[src/rtl/nn_argmax_reader.sv]
// Scans NUM_OUTPUTS signed activations from the network output buffer and
// reports the index and value of the largest one (lowest index wins ties).
module nn_argmax_reader #(
  parameter int DATA_WIDTH  = 16,
  parameter int NUM_OUTPUTS = 10,
  parameter int ADDR_WIDTH  = 4
) (
  input  logic                  clk_i,
  input  logic                  reset_i,
  input  logic                  start_i,
  output logic                  busy_o,
  output logic                  rd_en_o,
  output logic [ADDR_WIDTH-1:0] rd_addr_o,
  input  logic [DATA_WIDTH-1:0] rd_data_i,
  output logic                  result_valid_o,
  input  logic                  result_ready_i,
  output logic [ADDR_WIDTH-1:0] class_o,
  output logic [DATA_WIDTH-1:0] max_value_o
);

  typedef enum logic [1:0] {IDLE, READ, DRAIN, DONE} state_t;

  localparam logic [ADDR_WIDTH-1:0] LAST_ADDR = ADDR_WIDTH'(NUM_OUTPUTS - 1);

  state_t                state;
  logic                  smp_vld;
  logic [ADDR_WIDTH-1:0] smp_idx;
  logic                  take;

  // Read data returns one cycle after the strobe, so the strobe and address
  // are delayed by one stage to tag the incoming datum.
  always_comb begin
    take = 1'b0;
    if (smp_vld)
      take = (smp_idx == '0) || ($signed(rd_data_i) > $signed(max_value_o));
  end

  always_ff @(posedge clk_i) begin
    if (reset_i) begin
      state          <= IDLE;
      busy_o         <= 1'b0;
      rd_en_o        <= 1'b0;
      rd_addr_o      <= '0;
      result_valid_o <= 1'b0;
      class_o        <= '0;
      max_value_o    <= '0;
      smp_vld        <= 1'b0;
      smp_idx        <= '0;
    end else begin
      smp_vld <= rd_en_o;
      smp_idx <= rd_addr_o;
      if (take) begin
        class_o     <= smp_idx;
        max_value_o <= rd_data_i;
      end
      case (state)
        IDLE: begin
          if (start_i) begin
            state     <= READ;
            busy_o    <= 1'b1;
            rd_en_o   <= 1'b1;
            rd_addr_o <= '0;
          end
        end
        READ: begin
          if (rd_addr_o == LAST_ADDR) begin
            state     <= DRAIN;
            rd_en_o   <= 1'b0;
            rd_addr_o <= '0;
          end else begin
            rd_addr_o <= rd_addr_o + 1'b1;
          end
        end
        DRAIN: begin
          state          <= DONE;
          result_valid_o <= 1'b1;
        end
        DONE: begin
          if (result_ready_i) begin
            state          <= IDLE;
            result_valid_o <= 1'b0;
            busy_o         <= 1'b0;
          end
        end
        default: state <= IDLE;
      endcase
    end
  end

endmodule

[config.mk]
export PLATFORM = asap7
export DESIGN_NAME = nn_argmax_reader
export DESIGN_NICKNAME = d
export VERILOG_FILES = /design/src/rtl/nn_argmax_reader.sv
export SDC_FILE = /design/constraint.sdc
export NUM_CORES = 1
export LEC_CHECK = 0
export BUFFER_PORTS_ARGS = -buffer_cell BUFx2_ASAP7_75t_R
export CAP_MARGIN = 20
export CORE_UTILIZATION = 55
export CORNER = BC
export DETAILED_ROUTE_END_ITERATION = 8
export PLACE_DENSITY_LB_ADDON = 0.2
export SETUP_SLACK_MARGIN = 50.0
export SLEW_MARGIN = 10
export SYNTH_ARGS = -nofsm -noshare
export SYNTH_HDL_FRONTEND = slang
export SYNTH_SLANG_ARGS = --single-unit
[constraint.sdc]
# times in ps, capacitances in fF
create_clock -name clk_i -period 220 [get_ports clk_i]
set_input_delay 11 -clock clk_i [delete_from_list [all_inputs] [get_ports clk_i]]
set_output_delay 11 -clock clk_i [all_outputs]
set_load 0.5 [all_outputs]
======== Yosys cells after proc, flatten, opt, wreduce, memory -nomap -nowiden ========
Index checks and enable logic that the tools add are counted.
storage, ports and cells
  register bits after elaboration ......... 34
  output and inout port bits .............. 27
  input port bits ......................... 20
cells by class
  mux-type cells .......................... 14
  reductions and logical operators ........ 11
  equal/unequal tests ..................... 7
  $add $sub $neg .......................... 1
  magnitude comparators ................... 1
operators by type and width
  cell                                            number
  > comparator 16 bit                             1
  AND reduction 3 bit                             3
  2-to-1 mux 4 bit                                2
  one-hot mux 2 bit (4 select lines)              1
  one-hot mux 4 bit (2 select lines)              1
  2-to-1 mux 2 bit                                3
  inequality test 2 bit (second input constant)   3
  one-hot mux 1 bit (2 select lines)              3
  nonzero test 2 bit                              3
  adder 4 x 1 -> 4 bit (second input constant)    1
  == test 2 bit (second input constant)           2
  == test 4 bit (second input constant)           1
  logical NOT 4 bit                               1
  2-to-1 mux 1 bit                                4
  AND reduction 2 bit                             2
  == test 2 x 1 -> 1 bit (second input constant)  1
  logical NOT 2 bit                               1
  logical OR 1 bit                                1

======== Longest topological paths before layout ========
  word-level depth ........................ 3
  gate-level depth with buffers ........... 7
  depth with buffers taken out ............ 6

======== Worst setup path before layout ========
OpenSTA, ideal clock, no wires.
  kind .................................... register -> register
  start ................................... register max_value_o[12]
  end ..................................... register class_o[0]
  slack ................................... 7.8 ps
  stages on the path, launching flop included .. 8
  arrival time ............................ 199.3 ps
  path through ............................ DFFHQNx1 -> XOR2x1 -> AND5x1 -> AND2x2 -> AOI221x1 -> NAND2x2 -> BUFx12f -> AOI221x1
on the way
  word-level cells in the longest chain between the ends .. 3
RTL lines
  item                    RTL line  source
  from (decl)             18        output logic [DATA_WIDTH-1:0] max_value_o
  from (signal assigned)  54        max_value_o <= rd_data_i;
  > comparator 16 bit     35        take = (smp_idx == '0) || ($signed(rd_data_i) > $signed(max_value_o));
  logical OR 1 bit        35
  2-to-1 mux 1 bit        34        if (smp_vld)
  to (signal assigned)    53        class_o <= smp_idx;
  to (decl)               17        output logic [ADDR_WIDTH-1:0] class_o,
No other way between the ends.
A chain may end at the register's enable or synchronous reset.

======== Worst setup path after layout ========
  start ................................... register max_value_o[5]
  end ..................................... register max_value_o[14]
on the way
  word-level cells in the longest chain between the ends .. 3
RTL lines
  item                 RTL line
  > comparator 16 bit  35
  logical OR 1 bit     35
  2-to-1 mux 1 bit     34
No other way between the ends.

==> out/qor.txt <==
Status -> finished clean
R2R Setup Slk -> 6 ps
WL per Instance -> 1.53 um
CP Class -> register to register
Vias in the first global route -> 2,101
Starting Density -> 0.574
WP buf/inv -> 1
Gp weighted congestion -> 0.519
VDD IR max -> 4.06 mV
Core Util, Final -> 0.727
Antenna-violating nets left -> 0
Crit path launch type -> register
Fin worst setup slack -> 5.88 ps
Total I/O pin count -> 47
Fraction of layout cells with a size suffix above 1 -> 0.453
M3 Wirelength -> 253 um
Top-count cell post-synth -> INVx1
Synth unique cells -> 29
Routed vias/inst -> 6.25
Hold/Removal Path Class -> input port to register
Synth-to-Final Area Change -> 26.7%
Syn Nets -> 240
Max-slew violation count -> 0
Worst path cell trace -> OA211x2, AO21x1, OA211x2, AO221x2, AO21x2, BUFx6f, AOI221x1
Post-synth top area cell -> DFFHQNx1
Most used DFF post-synth -> DFFHQNx1
Core area -> 50.4 um^2
Die Y-Extent -> 9.25 um
M4 Routed Length -> 46 um
Hold Vio Cnt, Final -> 0
CTS root buf -> BUFx2
Cells on worst reg2reg path -> 7
Maximum number of pins on one net before global-route repair -> 35
FP Rows -> 26
Global-route wire length before repair -> 909 um
WHS Path Cells -> 4
Critical path's top delay family -> compound AO/OA/AOI/OAI gates
Global route overflow -> 0
Slowest cell delay on critical path -> 48 ps
Lkg Pwr -> 22.3 nW
CTS sink count -> 34
Die area -> 85.6 um^2
Crit path required time -> 246 ps
Gr usage total -> 0.0807
Max cap viols -> 0
Fin crit share -> 0.973
Via count -> 2,175
# DRC -> 0
Setup TNS -> 0 ps
Maximum buffer depth of the clock tree -> 2
WL final -> 532 um
Power Dens Cells -> 18,300 nW/um^2
Worst path slowest cell -> DFFHQNx1
Synth area leaders -> DFFHQNx1, AOI221x1, INVx1, AND2x2, XOR2x1
Mapped Cells -> 220
Clk slew on worst S/H paths -> 24 ps
Tightest Pin Transition -> 136 ps
Synth cell count leaders -> INVx1, DFFHQNx1, AND2x2, AOI221x1, NOR2x1
Crit path capture type -> register
RSZ-0062 raised after global routing -> yes
Final setup violation count -> 0
Initial DRC Count -> 46
Nets -> 316
M2 wire length -> 207 um
Die W -> 9.25 um
Clock Skew -> 3.73 ps
Area share of the largest cell type after synthesis -> 0.343
Dpl hpwl -> 386 um
Crit path max fanout -> 10
Crit path DAT -> 240 ps
Hold_sp -> rd_data_i[2]
Post-synthesis async set-or-reset flop share -> 0
Later-pin clock latency in the skew report -> 39 ps
Average size of a mapped cell -> 0.132 um^2
PortBufs -> 46
Final hold slack -> 3.16 ps
R2r startpoint -> max_value_o[5]$_SDFFE_PP0P_
Setup WS pre-CTS -> 5.32 ps
Synth warnings -> 1
H-tree levels -> 2
Critical Path Most Common Cell -> OA211x2
Post-Syn Area -> 28.9 um^2
Sequential-to-total area share from yosys stat -> 0.343
Ant diodes -> 0
Min-Delay Endpoint -> max_value_o[2]$_SDFFE_PP0P_
Worst r2r dst -> max_value_o[14]$_SDFFE_PP0P_
Total iterations of the first detailed-routing run -> 2
Cts bufs inserted -> 5
Power, Total -> 670 uW
TritonCTS clock tree -> built
Tmin final -> 214 ps
Slew headroom -> 0.576
Yosys reg bits -> 34
Fmax -> 4670 MHz
registers in the layout, summed over array words and instances (netlist names):
signal	cells
max_value_o	16
class_o	4
rd_addr_o	4
smp_idx	4
state	2
busy_o	1
rd_en_o	1
result_valid_o	1
smp_vld	1
area by class of cell:
cell class | count | area [um^2]
multi-input cells | 128 | 16.0
fillers | 254 | 13.8
flip-flops and latches | 34 | 9.94
repair buffers | 79 | 6.27
inverters | 48 | 2.10
well taps | 52 | 1.52
clock buffers | 7 | 0.831
worst reg2reg max path, stage by stage (launching register included):
cell      delay, ps
DFFHQNx1         48
OA211x2          34
AO21x1           18
OA211x2          22
AO221x2          27
AO21x2           21
BUFx6f           18
AOI221x1         14
cell usage in the layout (no fill, tap or decap), types with 3 or more instances in the layout:
master and count:
NOR2x1 13, OR2x2 4, AND2x2 21, OA21x2 10, AOI221x1 21, INVx1 48, AOI211x1 3, AO21x1 6
BUFx6f 5, AND3x1 3, AO221x1 3, BUFx2 69, OA211x2 5, BUFx3 10, AND5x1 3, NAND2x1 6
OR3x1 4, DFFHQNx1 32, XOR2x1 10
timing repair:
item	CTS	global route
cloned	0	0
setup buffers	3	1
gates resized for setup	3	0
endpoints found under the hold margin	18	0
hold buffers	18	0
endpoints found under the setup margin	20	20
pin swaps	3	0
metrics by stage:
step                cell area [um^2]  std cells
floorplan                       28.9        220
CTS                             36.6        347
global route                    36.7        348
global placement                34.1        319
detailed placement              34.1        319
finish                          36.7        348
worst max path at each step:
stage	from	endpoint	slack, ps	cells past startpoint
6_report	max_value_o[5]$_SDFFE_PP0P_	max_value_o[14]$_SDFFE_PP0P_	6	7
5_1_grt	max_value_o[12]$_SDFFE_PP0P_	max_value_o[1]$_SDFFE_PP0P_	3	7
4_1_cts	max_value_o[11]$_SDFFE_PP0P_	max_value_o[4]$_SDFFE_PP0P_	8	7
3_5_place_dp	max_value_o[11]$_SDFFE_PP0P_	max_value_o[4]$_SDFFE_PP0P_	5	7
3_3_place_gp	max_value_o[11]$_SDFFE_PP0P_	max_value_o[4]$_SDFFE_PP0P_	7	7
2_1_floorplan	max_value_o[4]$_SDFFE_PP0P_	class_o[0]$_SDFFE_PP0P_	9	7
routing by layer:
metal,part of all wire,GRT usage,vias up
M1,-,-,880
M2,0.39,0.177,1149
M3,0.48,0.157,117
M4,0.086,0.0321,29
M5,0.045,0.0286,0
M6,0,0,0
M7,0,0,-
logic make-up after synthesis:
logic type / after synthesis / share of synthesized area
DFF: 34 / 0.343
AOI/OAI and AO/OA: 57 / 0.293
buffers and inverters: 58 / 0.105
and+or+nand+nor: 58 / 0.182
xor gates and xnor gates: 13 / 0.0771
power breakdown:
part | internal [mW] | switching [mW] | total [mW]
registers | 0.267 | 0.0249 | 0.292
clock network | 0.0918 | 0.0776 | 0.169
logic | 0.118 | 0.0902 | 0.209
Power figures use the tool's default switching activity.
